The PDK used here is ASAP7 with modified .lib files: the timing, capacitance and power values were changed, while the .lef, .gds and wire RC files are unchanged. All results below are for the modified .lib, and differ from what the original PDK gives.

$ cat src/rtl/pico_reg_sequencer.sv
// pico_reg_sequencer: byte-level command sequencer and 8-bit register bank
// sitting behind the PICO serial front end, clocked by iclk.
//
// The first byte of each transaction is a command. Bit 7 selects write (1)
// or read (0), and bits [6:0] give the start address. Later bytes then
// auto-increment through the bank. Register 0 is a read-only chip ID.
//
// Build option: define PICO_READBACK_EN to enable the POCI read path.
// When it is undefined, read commands park in READ until txn_end, and
// rd_data/rd_load are held at zero.
`default_nettype none

module pico_reg_sequencer #(
    parameter int unsigned  NUM_REGS = 16,
    parameter logic [7:0]   CHIP_ID  = 8'hA5
) (
    input  logic                    iclk,
    input  logic                    rst,
    input  logic                    byte_valid,
    input  logic [7:0]              byte_data,
    input  logic                    txn_end,
    output logic [8*NUM_REGS-1:0]   reg_q,
    output logic                    wr_strobe,
    output logic [6:0]              wr_addr,
    output logic [7:0]              rd_data,
    output logic                    rd_load,
    output logic                    busy,
    output logic                    err
);

    typedef enum logic [1:0] {
        S_IDLE,
        S_WRITE,
        S_READ
    } state_t;

    localparam logic [7:0] NREG = 8'(NUM_REGS);

    state_t                     state;
    logic [6:0]                 addr;
    logic [6:0]                 addr_inc;
    logic                       wr_ok;
    logic [8*NUM_REGS-1:8]      regs_r;

    // Register 0 is the constant chip ID; only registers 1..NUM_REGS-1 hold state.
    assign reg_q    = {regs_r, CHIP_ID};
    assign addr_inc = addr + 7'd1;
    assign wr_ok    = ({1'b0, addr} < NREG);

`ifdef PICO_READBACK_EN
    logic [6:0] load_addr;
    logic [7:0] load_val;
    logic       load_ok;

    // Select the register feeding a read load: the command address in IDLE,
    // otherwise the next auto-incremented address.
    always_comb begin
        load_addr = (state == S_IDLE) ? byte_data[6:0] : addr_inc;
        load_ok   = ({1'b0, load_addr} < NREG);
        load_val  = '0;
        for (int unsigned k = 0; k < NUM_REGS; k++) begin
            if (load_addr == 7'(k)) begin
                load_val = reg_q[8*k +: 8];
            end
        end
    end
`else
    assign rd_data = '0;
    assign rd_load = 1'b0;
`endif

    // Command decode, address sequencing, register writes and registered outputs.
    always_ff @(posedge iclk or posedge rst) begin
        if (rst) begin
            state     <= S_IDLE;
            addr      <= '0;
            regs_r    <= '0;
            wr_strobe <= 1'b0;
            wr_addr   <= '0;
            busy      <= 1'b0;
            err       <= 1'b0;
`ifdef PICO_READBACK_EN
            rd_data   <= '0;
            rd_load   <= 1'b0;
`endif
        end else begin
            wr_strobe <= 1'b0;
`ifdef PICO_READBACK_EN
            rd_load   <= 1'b0;
`endif
            if (txn_end) begin
                // End of transaction beats any coincident byte, which is discarded.
                state <= S_IDLE;
                busy  <= 1'b0;
            end else if (byte_valid) begin
                case (state)
                    S_IDLE: begin
                        addr <= byte_data[6:0];
                        err  <= 1'b0;
                        busy <= 1'b1;
                        if (byte_data[7]) begin
                            state <= S_WRITE;
                        end else begin
                            state <= S_READ;
`ifdef PICO_READBACK_EN
                            rd_load <= 1'b1;
                            if (load_ok) begin
                                rd_data <= load_val;
                            end else begin
                                rd_data <= '0;
                                err     <= 1'b1;
                            end
`endif
                        end
                    end
                    S_WRITE: begin
                        wr_addr <= addr;
                        if (!wr_ok) begin
                            err <= 1'b1;
                        end else if (addr != '0) begin
                            wr_strobe <= 1'b1;
                            for (int unsigned k = 1; k < NUM_REGS; k++) begin
                                if (addr == 7'(k)) begin
                                    regs_r[8*k +: 8] <= byte_data;
                                end
                            end
                        end
                        addr <= addr_inc;
                    end
                    S_READ: begin
`ifdef PICO_READBACK_EN
                        addr    <= addr_inc;
                        rd_load <= 1'b1;
                        if (load_ok) begin
                            rd_data <= load_val;
                        end else begin
                            rd_data <= '0;
                            err     <= 1'b1;
                        end
`endif
                    end
                    default: begin
                        state <= S_IDLE;
                        busy  <= 1'b0;
                    end
                endcase
            end
        end
    end

endmodule

`default_nettype wire

$ cat config.mk
export PLATFORM = asap7
export DESIGN_NAME = pico_reg_sequencer
export DESIGN_NICKNAME = d
export VERILOG_FILES = /design/src/rtl/pico_reg_sequencer.sv
export SDC_FILE = /design/constraint.sdc
export NUM_CORES = 1
export LEC_CHECK = 0
export BUFFER_PORTS_ARGS = -buffer_cell BUFx2_ASAP7_75t_R
export CORE_ASPECT_RATIO = 1.4
export CORE_MARGIN = 1.2
export CORE_UTILIZATION = 35
export CORNER = TC
export DETAILED_ROUTE_END_ITERATION = 10
export GPL_TIMING_DRIVEN = 0
export PLACE_DENSITY = 0.64
export REMOVE_ABC_BUFFERS = 1
export SYNTH_ARGS = -nofsm -noshare
export SYNTH_HDL_FRONTEND = slang
export SYNTH_SLANG_ARGS = --single-unit
export TC_NLDM_LIB_FILES = /design/modified/asap7sc7p5t_AO_RVT_TT_nldm_211120.lib /design/modified/asap7sc7p5t_INVBUF_RVT_TT_nldm_220122.lib /design/modified/asap7sc7p5t_OA_RVT_TT_nldm_211120.lib /design/modified/asap7sc7p5t_SIMPLE_RVT_TT_nldm_211120.lib /design/modified/asap7sc7p5t_SEQ_RVT_TT_nldm_220123.lib
$ cat constraint.sdc
# times in ps, capacitances in fF
create_clock -name iclk -period 750 [get_ports iclk]
set_input_delay 75 -clock iclk [delete_from_list [all_inputs] [get_ports iclk]]
set_output_delay 75 -clock iclk [all_outputs]
set_load 3 [all_outputs]
$ cat asap7_excerpts/config.mk
# Excerpt of asap7/config.mk
# A value set with ?= is a default, which the design's own settings replace.
export DONT_USE_CELLS          = *x1p*_ASAP7* *xp*_ASAP7*
export DONT_USE_CELLS          += SDF* ICG*
export IO_PLACER_H             ?= M4
export IO_PLACER_V             ?= M5
export PLACE_DENSITY ?= 0.60
export MIN_ROUTING_LAYER       ?= M2
export MIN_CLK_ROUTING_LAYER   ?= M4
export MAX_ROUTING_LAYER       ?= M7
$ cat asap7_excerpts/tech.lef
# Excerpt of asap7/lef/asap7_tech_1x_201209.lef
LAYER M2
  TYPE ROUTING ;
  DIRECTION HORIZONTAL ;
  WIDTH 0.018 ;
  PITCH 0.045 0.036 ;
END M2
LAYER M3
  TYPE ROUTING ;
  DIRECTION VERTICAL ;
  PITCH 0.036 ;
  WIDTH 0.018 ;
END M3
LAYER M4
  TYPE ROUTING ;
  DIRECTION HORIZONTAL ;
  PITCH 0.048 ;
  WIDTH 0.024 ;
END M4
LAYER M5
  TYPE ROUTING ;
  DIRECTION VERTICAL ;
  PITCH 0.048 ;
  WIDTH 0.024 ;
END M5
LAYER M6
  TYPE ROUTING ;
  DIRECTION HORIZONTAL ;
  PITCH 0.064 ;
  WIDTH 0.032 ;
END M6
LAYER M7
  TYPE ROUTING ;
  DIRECTION VERTICAL ;
  PITCH 0.064 ;
  WIDTH 0.032 ;
  TYPE ROUTING ;
  DIRECTION VERTICAL ;
END M7
# Excerpt of asap7/lef/asap7sc7p5t_28_R_1x_220121a.lef
SITE asap7sc7p5t
  CLASS CORE ;
  SIZE 0.054 BY 0.270 ;
END asap7sc7p5t
$ cat asap7_excerpts/setRC.tcl
# Excerpt of asap7/setRC.tcl
# Resistance in kohm and capacitance in fF, per um of wire. Final timing uses extracted values instead.
set_layer_rc -layer M2 -resistance 4.62311E-02 -capacitance 1.84542E-01
set_layer_rc -layer M3 -resistance 3.63251E-02 -capacitance 1.53955E-01
set_layer_rc -layer M4 -resistance 2.03083E-02 -capacitance 1.89434E-01
set_layer_rc -layer M5 -resistance 1.93005E-02 -capacitance 1.71593E-01
set_layer_rc -layer M6 -resistance 1.18619E-02 -capacitance 1.76146E-01
set_layer_rc -layer M7 -resistance 1.25311E-02 -capacitance 1.47030E-01
set_wire_rc -signal -resistance 3.23151E-02 -capacitance 1.73323E-01
set_wire_rc -clock -resistance 5.13971E-02 -capacitance 1.44549E-01
$ cat asap7_excerpts/modified/cells.lib
/* modified .lib (not the original values) */
/* An excerpt, not the whole library; the values are the modified ones that the flow read. Cells:
   for some kinds of gate, the type with the most instances after synthesis (run 1). It also covers
   part of the worst setup path after synthesis (run 1). Delay tables are given for some arcs of
   that path, cut to the rows and columns near its slews and loads. The other tables are samples,
   cut to their first index points. All files have the units and conditions of the first. Everything
   else is left out. */
/* /design/modified/asap7sc7p5t_AO_RVT_TT_nldm_211120.lib (modified) */
library (asap7sc7p5t_AO_RVT_TT_nldm_211120) {
  delay_model : table_lookup;
  capacitive_load_unit (1,ff);
  leakage_power_unit : "1pW";
  time_unit : "1ps";
  voltage_unit : "1V";
  nom_voltage : 0.7;
  lu_table_template (delay_template_7x7_x1) {
    variable_1 : input_net_transition;
    variable_2 : total_output_net_capacitance;
  }
  power_lut_template (power_template_7x7_x1) {
    variable_1 : input_transition_time;
    variable_2 : total_output_net_capacitance;
  }
  cell (AOI21x1_ASAP7_75t_R) {
    area : 0.11664;
    leakage_power () {
      value : 350.407;
    }
    pin (Y) {
      direction : output;
      function : "(!A1 * !B) + (!A2 * !B)";
      timing () {
        related_pin : "A1";
        timing_sense : negative_unate;
        timing_type : combinational;
        cell_rise (delay_template_7x7_x1) {
          index_1 ("5, 10");
          index_2 ("0.36, 0.72");
          values ( \
            "13.0761, 15.5215", \
            "15.0721, 17.4943" \
          );
        }
      }
      internal_power () {
        related_pin : "B";
        when : "(!A1 * !A2)";
        rise_power (power_template_7x7_x1) {
          index_1 ("5, 10, 20");
          index_2 ("0.36, 0.72");
          values ( \
            "0.246047, 0.249876", \
            "0.240475, 0.245236", \
            "0.240221, 0.240161" \
          );
        }
      }
    }
    pin (A1) {
      direction : input;
      capacitance : 1.3684;
    }
    pin (A2) {
      direction : input;
      capacitance : 1.18485;
    }
    pin (B) {
      direction : input;
      capacitance : 1.39528;
    }
  }
}
/* /design/modified/asap7sc7p5t_INVBUF_RVT_TT_nldm_220122.lib (modified) */
library (asap7sc7p5t_INVBUF_RVT_TT_nldm_211120) {
  lu_table_template (delay_template_7x7_x1) {
    variable_1 : input_net_transition;
    variable_2 : total_output_net_capacitance;
  }
  cell (BUFx12f_ASAP7_75t_R) {
    area : 0.26244;
    pin (Y) {
      direction : output;
      function : "A";
      timing () {
        related_pin : "A";
        timing_sense : positive_unate;
        timing_type : combinational;
        cell_fall (delay_template_7x7_x1) {
          index_1 ("20, 40, 80");
          index_2 ("5.76, 11.52, 23.04");
          values ( \
            "38.0556, 42.206, 49.1221", \
            "48.5563, 52.8438, 59.9511", \
            "62.9343, 67.5719, 74.9987" \
          );
        }
      }
    }
    pin (A) {
      direction : input;
      capacitance : 2.15545;
    }
  }
  cell (BUFx2_ASAP7_75t_R) {
    area : 0.0729;
    leakage_power () {
      value : 289.223;
    }
    pin (Y) {
      direction : output;
      function : "A";
    }
    pin (A) {
      direction : input;
      capacitance : 0.491537;
    }
  }
  cell (INVx1_ASAP7_75t_R) {
    area : 0.04374;
    leakage_power () {
      value : 152.453;
    }
    pin (Y) {
      direction : output;
      function : "!A";
      timing () {
        related_pin : "A";
        timing_sense : negative_unate;
        timing_type : combinational;
        cell_rise (delay_template_7x7_x1) {
          index_1 ("5, 10");
          index_2 ("0.72, 1.44, 2.88");
          values ( \
            "8.21951, 11.7111, 18.5348", \
            "10.3522, 13.8229, 20.6024" \
          );
        }
      }
    }
    pin (A) {
      direction : input;
      capacitance : 0.737714;
    }
  }
}
/* /design/modified/asap7sc7p5t_OA_RVT_TT_nldm_211120.lib (modified) */
library (asap7sc7p5t_OA_RVT_TT_nldm_211120) {
  lu_table_template (delay_template_7x7_x1) {
    variable_1 : input_net_transition;
    variable_2 : total_output_net_capacitance;
  }
  cell (OA21x2_ASAP7_75t_R) {
    area : 0.10206;
    leakage_power () {
      value : 323.636;
    }
    pin (Y) {
      direction : output;
      function : "(A1 * B) + (A2 * B)";
      timing () {
        related_pin : "A2";
        timing_sense : positive_unate;
        timing_type : combinational;
        cell_rise (delay_template_7x7_x1) {
          index_1 ("20, 40, 80");
          index_2 ("1.44, 2.88");
          values ( \
            "27.8405, 31.9557", \
            "33.8083, 37.9799", \
            "41.6493, 45.8527" \
          );
        }
      }
    }
    pin (A1) {
      direction : input;
      capacitance : 0.637887;
    }
    pin (A2) {
      direction : input;
      capacitance : 0.672625;
    }
    pin (B) {
      direction : input;
      capacitance : 0.658552;
    }
  }
}
/* /design/modified/asap7sc7p5t_SIMPLE_RVT_TT_nldm_211120.lib (modified) */
library (asap7sc7p5t_SIMPLE_RVT_TT_nldm_211120) {
  lu_table_template (delay_template_7x7_x1) {
    variable_1 : input_net_transition;
    variable_2 : total_output_net_capacitance;
  }
  power_lut_template (power_template_7x7_x1) {
    variable_1 : input_transition_time;
    variable_2 : total_output_net_capacitance;
  }
  cell (AND3x4_ASAP7_75t_R) {
    area : 0.20412;
    pin (Y) {
      direction : output;
      function : "(A * B * C)";
      timing () {
        related_pin : "B";
        timing_sense : positive_unate;
        timing_type : combinational;
        cell_fall (delay_template_7x7_x1) {
          index_1 ("10, 20, 40");
          index_2 ("2.88, 5.76, 11.52");
          values ( \
            "42.7834, 48.2296, 57.2037", \
            "48.5753, 54.022, 63.0129", \
            "59.9118, 65.3385, 74.2519" \
          );
        }
      }
    }
    pin (A) {
      direction : input;
      capacitance : 1.28344;
    }
    pin (B) {
      direction : input;
      capacitance : 1.22917;
    }
    pin (C) {
      direction : input;
      capacitance : 1.27038;
    }
  }
  cell (AND4x1_ASAP7_75t_R) {
    area : 0.10206;
    leakage_power () {
      value : 261.643;
    }
    pin (Y) {
      direction : output;
      function : "(A * B * C * D)";
      internal_power () {
        related_pin : "D";
        rise_power (power_template_7x7_x1) {
          index_1 ("5, 10");
          index_2 ("0.72, 1.44, 2.88");
          values ( \
            "0.101374, 0.104963, 0.109653", \
            "0.0981709, 0.10166, 0.106271" \
          );
        }
      }
    }
    pin (A) {
      direction : input;
      capacitance : 0.76706;
    }
    pin (B) {
      direction : input;
      capacitance : 0.712752;
    }
    pin (C) {
      direction : input;
      capacitance : 0.708602;
    }
    pin (D) {
      direction : input;
      capacitance : 0.732435;
    }
  }
  cell (NAND2x1_ASAP7_75t_R) {
    area : 0.08748;
    leakage_power () {
      value : 185.208;
    }
    pin (Y) {
      direction : output;
      function : "(!A) + (!B)";
      timing () {
        related_pin : "A";
        timing_sense : negative_unate;
        timing_type : combinational;
        cell_rise (delay_template_7x7_x1) {
          index_1 ("10, 20, 40");
          index_2 ("2.88, 5.76, 11.52");
          values ( \
            "20.0796, 31.0908, 53.0067", \
            "23.6046, 34.6153, 56.5284", \
            "30.8594, 41.9727, 63.6447" \
          );
        }
      }
    }
    pin (A) {
      direction : input;
      capacitance : 1.15851;
    }
    pin (B) {
      direction : input;
      capacitance : 1.15869;
    }
  }
  cell (NOR2x1_ASAP7_75t_R) {
    area : 0.08748;
    leakage_power () {
      value : 132.942;
    }
    pin (Y) {
      direction : output;
      function : "(!A * !B)";
      timing () {
        related_pin : "A";
        timing_sense : negative_unate;
        timing_type : combinational;
        cell_rise (delay_template_7x7_x1) {
          index_1 ("5, 10");
          index_2 ("0.72, 1.44");
          values ( \
            "10.8255, 14.098", \
            "12.5793, 15.8777" \
          );
        }
      }
    }
    pin (A) {
      direction : input;
      capacitance : 1.21165;
    }
    pin (B) {
      direction : input;
      capacitance : 1.23079;
    }
  }
  cell (OR4x1_ASAP7_75t_R) {
    area : 0.10206;
    leakage_power () {
      value : 176.766;
    }
    pin (Y) {
      direction : output;
      function : "(A) + (B) + (C) + (D)";
      timing () {
        related_pin : "A";
        timing_sense : positive_unate;
        timing_type : combinational;
        cell_rise (delay_template_7x7_x1) {
          index_1 ("5, 10, 20");
          index_2 ("0.72, 1.44, 2.88");
          values ( \
            "12.6867, 15.5685, 21.0421", \
            "14.2799, 17.148, 22.6267", \
            "17.0199, 19.8897, 25.3756" \
          );
        }
      }
    }
    pin (A) {
      direction : input;
      capacitance : 0.649831;
    }
    pin (B) {
      direction : input;
      capacitance : 0.601522;
    }
    pin (C) {
      direction : input;
      capacitance : 0.597077;
    }
    pin (D) {
      direction : input;
      capacitance : 0.618283;
    }
  }
  cell (TIEHIx1_ASAP7_75t_R) {
    area : 0.04374;
    leakage_power () {
      value : 1.56076;
    }
    pin (H) {
      direction : output;
      function : "1";
    }
  }
}
/* /design/modified/asap7sc7p5t_SEQ_RVT_TT_nldm_220123.lib (modified) */
library (asap7sc7p5t_SEQ_RVT_TT_nldm_220123) {
  lu_table_template (delay_template_7x7) {
    variable_1 : input_net_transition;
    variable_2 : total_output_net_capacitance;
  }
  power_lut_template (passive_power_template_7x1) {
    variable_1 : input_transition_time;
  }
  cell (DFFASRHQNx1_ASAP7_75t_R) {
    area : 0.37908;
    leakage_power () {
      value : 473.23;
    }
    pin (QN) {
      direction : output;
      function : "IQN";
      timing () {
        related_pin : "CLK";
        timing_sense : non_unate;
        timing_type : rising_edge;
        cell_fall (delay_template_7x7) {
          index_1 ("5, 10, 20");
          index_2 ("0.72, 1.44");
          values ( \
            "51.27, 56.9703", \
            "52.9472, 58.6607", \
            "56.2375, 61.9526" \
          );
        }
      }
    }
    pin (CLK) {
      direction : input;
      capacitance : 0.523076;
      internal_power () {
        when : "(!D * !RESETN * !SETN * !QN)";
        rise_power (passive_power_template_7x1) {
          index_1 ("5, 10");
          values ( \
            "0.267014, 0.264108" \
          );
        }
      }
    }
    pin (D) {
      direction : input;
      capacitance : 0.634697;
    }
    pin (RESETN) {
      direction : input;
      capacitance : 0.835963;
    }
    pin (SETN) {
      direction : input;
      capacitance : 1.21978;
    }
    ff (IQN,IQNN) {
      clear : "!SETN";
      clocked_on : "CLK";
      next_state : "!D";
      preset : "!RESETN";
    }
  }
}
(results with the modified .lib)
; ---- Yosys cells after proc, flatten, opt, wreduce, memory -nomap -nowiden
; Cells that the tools add are included.
[totals]
register_bits = 139
in_bits = 12
output_inout_bits = 147
elab_cells = 82
[classes]
add_sub_neg = 1
order_cmp = 1
n_eq_ne = 19
n_mux = 15
n_bitwise = 1
n_reduce_logical = 24
[op_table]
columns = op, count
row1 = AND reduction 6 bit, 15
row2 = == test 7 x 4 -> 1 bit (second input constant), 8
row3 = == test 7 x 3 -> 1 bit (second input constant), 4
row4 = == test 7 x 2 -> 1 bit (second input constant), 2
row5 = case mux 7 bit (2 select lines), 1
row6 = 2-to-1 mux 1 bit, 8
row7 = adder 7 x 1 -> 7 bit (second input constant), 1
row8 = == test 7 x 1 -> 1 bit (second input constant), 1
row9 = less-than comparator 7 x 5 -> 1 bit (second input constant), 1
row10 = nonzero test 7 bit, 1
row11 = 2-to-1 mux 2 bit, 3
row12 = AND reduction 3 bit, 2
row13 = case mux 1 bit (2 select lines), 2
row14 = case mux 2 bit (2 select lines), 1
row15 = AND reduction 4 bit, 1
row16 = nonzero test 2 bit, 2
row17 = == test 2 x 1 -> 1 bit (second input constant), 1
row18 = == test 2 bit (second input constant), 1
row19 = logical NOT 2 bit, 1
row20 = inequality test 2 x 1 -> 1 bit (second input constant), 1
row21 = inequality test 2 bit (second input constant), 1
row22 = AND reduction 2 bit, 1
row23 = OR reduction 2 bit, 1
row24 = inverter 1 bit, 1

; ---- Depth between registers and ports, before layout
; Gate-level depths: netlist (run 1).
[logic_depth]
word_depth = 6
mapped_depth = 8
depth_no_buf = 4

; ---- Worst setup path before layout (run 1)
; No wires, ideal clock.
[synth_timing]
path_kind = register to register
from = reg addr[5]
to = reg regs_r[56] (netlist name)
setup_time_ps = 19.9
arrival_time_ps = 389.2
required_time_ps = 730.1
path_slack_ps = 340.8
path_stages_with_launch = 9
n_path_buf = 4
period_less_slack_ps = 409.2
path_cell_list = DFFASRHQNx1 BUFx3 AND3x4 AND3x1 BUFx6f BUFx12f BUFx3 NAND2x1 OA21x2
[synth_via]
elab_chain_cells = 2
word_cells_on_any_way = 4
classes_between = order compare: 1 / eq/ne: 1 / reduce/logical: 2
[synth_lines]
columns = element, line
row1 = from (decl), 40  ; logic [6:0] addr;
row2 = from (signal assigned), 98  ; addr <= byte_data[6:0];
row3 = from (signal assigned), 128  ; addr <= addr_inc;
row4 = "less-than comparator 7 x 5 -> 1 bit, or another cell as far along", 48  ; assign wr_ok = ({1'b0, addr} < NREG);
row5 = AND reduction 6 bit (no line) (*), n/a
row6 = "to (signal, indexed assignment)", 124  ; regs_r[8*k +: 8] <= byte_data;
row7 = to (decl), 43  ; logic [8*NUM_REGS-1:8] regs_r;
; Every way passes the cells marked *; elsewhere a longest branch is shown, timed or not.
; A chain may end at the register's enable or synchronous reset.

; ---- Worst setup path after layout (run 1)
[layout_timing]
from = reg state[0]
to = reg regs_r[52] (netlist name)
[layout_via]
elab_chain_cells = 2
[layout_lines]
columns = element, line
row1 = from (decl), 39  ; state_t state;
row2 = from (signal assigned), 75  ; state <= S_IDLE;
row3 = from (signal assigned), 93  ; state <= S_IDLE;
row4 = from (signal assigned), 102  ; state <= S_WRITE;
row5 = == test 2 x 1 -> 1 bit, 96  ; case (state)
row6 = AND reduction 6 bit (no line), n/a
; No other way between the ends.

; ---- Use of the excerpt's cells after synthesis (run 1)
[synth_cells_by_type]
columns = cell_type, count, total_area_um2
row1 = INVx1, 149, 6.517
row2 = DFFASRHQNx1, 139, 52.692
row3 = AND4x1, 96, 9.798
row4 = AOI21x1, 90, 10.498
row5 = BUFx2, 70, 5.103
row6 = OA21x2, 42, 4.287
row7 = OR4x1, 23, 2.347
row8 = NAND2x1, 11, 0.962
row9 = NOR2x1, 5, 0.437
row10 = BUFx12f, 1, 0.262
row11 = AND3x4, 1, 0.204
row12 = TIEHIx1, 1, 0.044
row13 = other types (19), 85, 8.704
row14 = all cells, 713, 101.856

; ---- Worst setup path after synthesis (run 1), arc by arc
; No wires, ideal clock.
[synth_launch]
path_kind = register to register
launch_clk_at_ps = 0.0
[synth_arcs]
columns = cell_type, arc, edge_in_out, input_transition_ps, fanout, load_fF, cell_delay_ps
row1 = DFFASRHQNx1, CLK -> QN, rise -> fall, 0.0, 1, 0.58, 48.5
row2 = BUFx3, A -> Y, fall -> fall, 19.5, 5, 5.04, 47.3
row3 = AND3x4, B -> Y, fall -> fall, 28.2, 3, 2.68, 52.8
row4 = AND3x1, C -> Y, fall -> fall, 18.7, 1, 1.11, 33.7
row5 = BUFx6f, A -> Y, fall -> fall, 18.5, 9, 6.26, 41.0
row6 = BUFx12f, A -> Y, fall -> fall, 21.0, 10, 7.70, 40.0
row7 = BUFx3, A -> Y, fall -> fall, 17.5, 10, 7.40, 50.9
row8 = NAND2x1, A -> Y, fall -> rise, 37.1, 8, 5.37, 39.4
row9 = OA21x2, A2 -> Y, rise -> rise, 61.0, 1, 0.63, 35.6
[synth_capture]
arrival_time_ps = 389.2
required_time_ps = 730.1
path_slack_ps = 340.8

(results with the modified .lib)
==> results of run 1 <==
[worst paths after layout]
path | end | slack [ps] | from
hold reg to reg | regs_r[99] | 67 | regs_r[99]
max in group asynchronous | regs_r[14] | 507 | rst
setup reg to reg | regs_r[52] | 214 | state[0]
setup / recovery | regs_r[52] | 214 | state[0]
hold / removal | regs_r[59] | 8 | byte_data[3]
min in group asynchronous | regs_r[68] | 17 | rst
[area by class of cell]
class | count | area share, %
Timing Repair Buffer | 178 | 12.26
Multi-Input combinational cell | 339 | 28.35
Tap cell | 148 | 3.403
Sequential cell | 139 | 41.55
Clock buffer | 22 | 3.231
Tie cell | 156 | 5.381
Inverter | 150 | 5.231
Clock inverter | 10 | 0.5978
[worst max-delay path: cells and delay by family, from the launching register on]
family / cells / cell delay (ps)
AOI/OAI and AO/OA: 1 / 24
DFF: 1 / 123
buffers and inverters: 3 / 197
and+or+nand+nor: 2 / 168
[layout by cell type (no fill, tap or decap), types with 2 or more instances in the layout]
| master | instances |
|---|---|
| BUFx6f | 18 |
| OR5x1 | 8 |
| AO221x1 | 3 |
| BUFx10 | 17 |
| OR4x1 | 23 |
| INVx1 | 148 |
| OAI21x1 | 2 |
| AOI21x1 | 90 |
| AND3x1 | 7 |
| AO21x1 | 24 |
| BUFx2 | 158 |
| OA211x2 | 5 |
| INVx4 | 4 |
| NOR2x1 | 5 |
| OR3x1 | 9 |
| OA21x2 | 42 |
| AND5x1 | 2 |
| DFFASRHQNx1 | 139 |
| BUFx24 | 2 |
| TIELOx1 | 13 |
| AOI22x1 | 2 |
| TIEHIx1 | 143 |
| INVx2 | 3 |
| AND4x1 | 96 |
| INVx3 | 4 |
| NAND2x1 | 11 |
| BUFx12 | 2 |
| AND2x2 | 4 |
[where the power goes]
part	leakage (nW)	internal, W	switching (W)
Sequential	42.9	0.000185	0.0000156
Combinational	179	0.0000268	0.0000623
Clock	15.3	0.0000962	0.0000965
[repair_timing]
action	CTS	global route
hold buffers	14	3
setup endpoints to repair	0	0
endpoints found under the hold margin	65	6
[through the flow]
stage | std cells | cell area, µm² | hold slack [ps] | power (W)
2_1_floorplan | 784 | 102.1 | 66.39 | 0.0002706
3_3_place_gp | 1073 | 116.7 | 68.36 | 0.0002921
3_5_place_dp | 1093 | 120.7 | 68.79 | 0.0002944
4_1_cts | 1139 | 126.6 | 0.3920 | 0.0004844
5_1_grt | 1142 | 126.8 | 0.1951 | 0.0004967
6_report | 1142 | 126.8 | 7.776 | 0.0004826
[routing by layer]
metal,share of wire (%),up-vias,track usage [%],routed length [µm]
M1,-,2771,-,-
M2,36,4225,16.85,911
M3,53,443,17.64,1342
M4,7.5,101,2.427,191
M5,3.4,0,2.558,86
M6,0,0,0,0
M7,0,-,0,0
[registers in the layout (all words and copies together) (netlist names)]
| register | count |
|---|---|
| regs_r | 120 |
| addr | 7 |
| wr_addr | 7 |
| state | 2 |
| busy | 1 |
| err | 1 |
| wr_strobe | 1 |
[logic make-up (layout without fill, tap and decap cells)]
group	count (synthesis)	in the layout	synth area share, %
other	2	156	0.08589
and+or+nand+nor	169	169	16.96
DFF	139	139	51.73
buffers and inverters	233	360	12.88
AOI/OAI and AO/OA	170	170	18.34
==> key figures, run 1 <==
Status
  – Status: finished clean

Global route
  – First-pass GRT wire length: 3840 µm
  – Overflow after GRT: 0
  – Largest net degree at the start of global routing: 43
  – Vias in the first global route: 6994
  – GRT Util Overall: 8.123%

Routing
  – Routed wire length: 2531 µm
  – Routed vias/inst: 6.602
  – Vias: 7540
  – DR iter-0 viols: 133
  – DR pass1 iterations: 4
  – Routed Antenna Nets: 0
  – Wire length per cell: 2.216 µm
  – DRC violations left: 0

STA
  – FMAX: 1.867 GHz
  – Fin crit period: 535.5 ps
  – Max transition margin: 33.68%
  – Final Slew Violations: 0
  – Count of final hold-check violations: 0
  – # setup viols final: 0
  – Setup tns final: 0 ps
  – Worst Slack Setup Final: 214.5 ps
  – Final period util: 71.41%
  – Worst-Margin Slew: 212.2 ps
  – Skew final: 9.636 ps
  – RSZ-0062 raised after global routing: false

Worst setup path
  – Worst Path Arrival: 682 ps
  – CP Cell Sequence: INVx3, AND2x2, BUFx12f, BUFx10, AND4x1, AOI21x1
  – Required @ worst endpoint: 896 ps
  – Setup CP Type: reg2reg
  – Critical path launch point type: flip-flop
  – Crit. End Element: flip-flop
  – R2R cell count: 6
  – Crit-path max FO: 20
  – Critical Path Max Stage Delay: 123 ps
  – Slowest-stage cell, CP: DFFASRHQNx1

Place
  – HPWL after DPL: 1847 µm
  – Dpl ws: 227.8 ps
  – PortBufs: 141
  – GPL Wtd Cong: 0.5530

Logic synthesis
  – Cell with the most instances after synthesis: INVx1
  – Register area share after synthesis: 51.73%
  – Top-area cell type share of the netlist area: 51.73%
  – Synth Flop Type: DFFASRHQNx1
  – Mapped Area: 101.9 µm²
  – Avg Synthesized Cell Area: 0.1429 µm²
  – Synth cell count leaders: 149 x INVx1, 139 x DFFASRHQNx1, 96 x AND4x1
  – Yosys cell types: 31
  – Leading area contributor after synthesis: DFFASRHQNx1
  – Largest cells by area after synthesis: DFFASRHQNx1 52%, AOI21x1 10%, AND4x1 9.6%
  – Cells after Synth: 713
  – Synthesis-stage register bit count: 139
  – Synth async-reset ratio: 100.0%
  – Syn. warnings: 1

Pwr
  – Leakage: 237.4 nW
  – Peak supply drop: 1.482 mV
  – Power Density: 3805 nW/µm²

CTS
  – Cts bufs inserted: 17
  – Htree depth: 4
  – TritonCTS clock tree: done
  – CTS Sinks: 139
  – Max clock buf depth: 2
  – Clk root buf: BUFx4
  – Post-cts resize count: 0
  – Worst-path clk slew: 31 ps
  – Postcts setup bufs: 0
  – Clock latency on the worst-skew pair: 158 ps

Floorplanning
  – Die height: 22.58 µm
  – Die ar.: 379.8 µm²
  – Core area: 287.0 µm²
  – Num rows: 74
  – Initial Util: 35.49%
  – IO Pins: 159
  – DIE WIDTH: 16.82 µm

Layout
  – Multi-input combinational cell area: 35.95 µm²
  – Layout area overhead: 24.51%
  – Layout cell share with drive strength beyond 1: 26.66%
  – Seq. cell area: 52.69 µm²
  – N_diodes: 0
  – Final core occ: 44.19%
  – # fillers: 1529
  – Layout net count: 993

Hold path
  – WHS Path Cells: 3
  – Hold Crit Class: in2reg

Run
  – Total of max-cap violations: 0
Power figures use the tool's default switching activity.
==> run 2, diff against run 1 <==
==> constraint.sdc (replaced) <==
# times in ps, capacitances in fF
create_clock -name iclk -period 560 [get_ports iclk]
set_input_delay 56 -clock iclk [delete_from_list [all_inputs] [get_ports iclk]]
set_output_delay 56 -clock iclk [all_outputs]
set_load 3 [all_outputs]
(results with the modified .lib)
==> key figures, run 2 (synthesized netlist as in run 1, its figures left out) <==
Status
  – Status: finished clean

Routing
  – Wire length on M3: 1373 µm
  – Wire length per cell: 2.229 µm
  – DR pass1 iterations: 4
  – Vias: 7574
  – M2 wire length: 925 µm
  – Routed vias/inst: 6.552
  – DR iter-0 viols: 154
  – Routed wire length: 2577 µm
  – Max layer used: M5
  – DRC violations left: 0
  – Wire length on M4: 187 µm
  – Routed Antenna Nets: 0

Worst setup path
  – Crit. End Element: flip-flop
  – Worst Path Arrival: 681 ps
  – Worst R2R Setup Slack: 25 ps
  – Setup CP Type: reg2reg
  – Critical path launch point type: flip-flop
  – Crit-path max FO: 20
  – Required @ worst endpoint: 707 ps

Pwr
  – Comb pwr share: 18.7%
  – Sw Share: 36.14%
  – Clock network fraction of total power: 39.8%
  – Power Density: 5067 nW/µm²
  – Internal power: 0.0004135 W
  – Switch Pwr: 0.0002341 W
  – Leakage: 239.5 nW
  – Overall Power: 0.0006478 W
  – Peak supply drop: 1.993 mV
  – Flop pwr share: 41.5%

Layout
  – # fillers: 1527
  – Multi-input combinational cell area: 35.95 µm²
  – Seq. cell area: 52.69 µm²
  – Largest Register: regs_r
  – Layout cell share with drive strength beyond 1: 27.68%
  – Commonest non-fill, non-tap cells in the layout: 172 x BUFx2, 148 x INVx1, 143 x TIEHIx1
  – Layout area overhead: 25.51%
  – Most common cell after layout, fill and taps aside: BUFx2
  – Largest registers: regs_r (120), addr (7), wr_addr (7)
  – N_diodes: 0
  – Number of flip-flops in the largest register: 120
  – Layout net count: 1007

Floorplanning
  – Num rows: 74
  – Die height: 22.58 µm
  – Initial Util: 35.49%
  – DIE WIDTH: 16.82 µm
  – Core area: 287.0 µm²
  – Die ar.: 379.8 µm²
  – IO Pins: 159

STA
  – Hold slack: 8.954 ps
  – Fin crit period: 534.6 ps
  – Count of final hold-check violations: 0
  – Final Slew Violations: 0
  – FMAX: 1.871 GHz
  – Setup tns final: 0 ps
  – Final period util: 95.46%
  – Worst-Margin Slew: 212.3 ps
  – # setup viols final: 0
  – RSZ-0062 raised after global routing: false
  – Skew final: 9.756 ps
  – Max transition margin: 33.64%

CTS
  – Clk root buf: BUFx4
  – CTS Sinks: 139
  – Worst-path clk slew: 30 ps
  – Cts bufs inserted: 17
  – Htree depth: 4
  – Post-cts resize count: 0
  – Clock latency on the worst-skew pair: 158 ps
  – Post-CTS Hold Fix Bufs: 30
  – Postcts setup bufs: 0
  – TritonCTS clock tree: done
  – Max clock buf depth: 2

Global route
  – Overflow after GRT: 0
  – Largest net degree at the start of global routing: 43
  – GRT Util Overall: 8.266%
  – First-pass GRT wire length: 3901 µm
  – Vias in the first global route: 7092

Place
  – PortBufs: 141
  – GPL Wtd Cong: 0.5530
  – HPWL after DPL: 1847 µm

Hold path
  – Hold Crit Class: in2reg

Run
  – Total of max-cap violations: 0
-- run 2: metrics by stage --
| stage | std cells | area, µm² | util [%] | setup WS (ps) |
|---|---|---|---|---|
| detailed placement | 1093 | 120.7 | 42.06 | 37.77 |
| CTS | 1155 | 127.8 | 44.52 | 31.92 |
| global placement | 1073 | 116.7 | 40.65 | -499.4 |
| global route | 1156 | 127.8 | 44.54 | 14.12 |
| finish | 1156 | 127.8 | 44.54 | 25.40 |
| floorplan | 784 | 102.1 | - | -344.4 |
-- run 2: area by class of cell --
| type | instances | share of cell area (%) |
|---|---|---|
| timing repair buffer | 192 | 12.96 |
| inverter | 150 | 5.189 |
| clock inverter | 10 | 0.5931 |
| multi-input combinational | 339 | 28.13 |
| tie | 156 | 5.338 |
| clock buffer | 22 | 3.205 |
| tap | 148 | 3.376 |
| sequential | 139 | 41.22 |
-- run 2: power by group through the flow --
stage | clock network, W | logic (W) | registers, W
6_report | 0.000258 | 0.000121 | 0.000269
2_1_floorplan | 0 | 0.0000857 | 0.000277
4_1_cts | 0.000261 | 0.000121 | 0.000268
3_5_place_dp | 0 | 0.000117 | 0.000277
5_1_grt | 0.000270 | 0.000127 | 0.000270
3_3_place_gp | 0 | 0.000111 | 0.000280
-- run 2: routing by layer --
layer | up-vias | global-route usage [%]
M1 | 2799 | -
M6 | 0 | 0
M7 | - | 0
M3 | 448 | 18.08
M5 | 0 | 2.527
M2 | 4227 | 17.17
M4 | 100 | 2.355
-- run 2: worst max-delay path, stage by stage (launching register included) --
cell and delay [ps]:
DFFASRHQNx1 123, INVx3 59, AND2x2 106, BUFx12f 75
BUFx10 64, AND4x1 62, AOI21x1 24
-- run 2: path summary, 6_finish.rpt --
| path | startpoint | end | cells after the start |
|---|---|---|---|
| min | byte_data[1] | regs_r[89] | 4 |
| max in group asynchronous | rst | regs_r[14] | 7 |
| min reg2reg | regs_r[99] | regs_r[99] | 1 |
| min in group asynchronous | rst | addr[3] | 5 |
| max reg2reg | state[0] | regs_r[52] | 6 |
| max | state[0] | regs_r[52] | 6 |
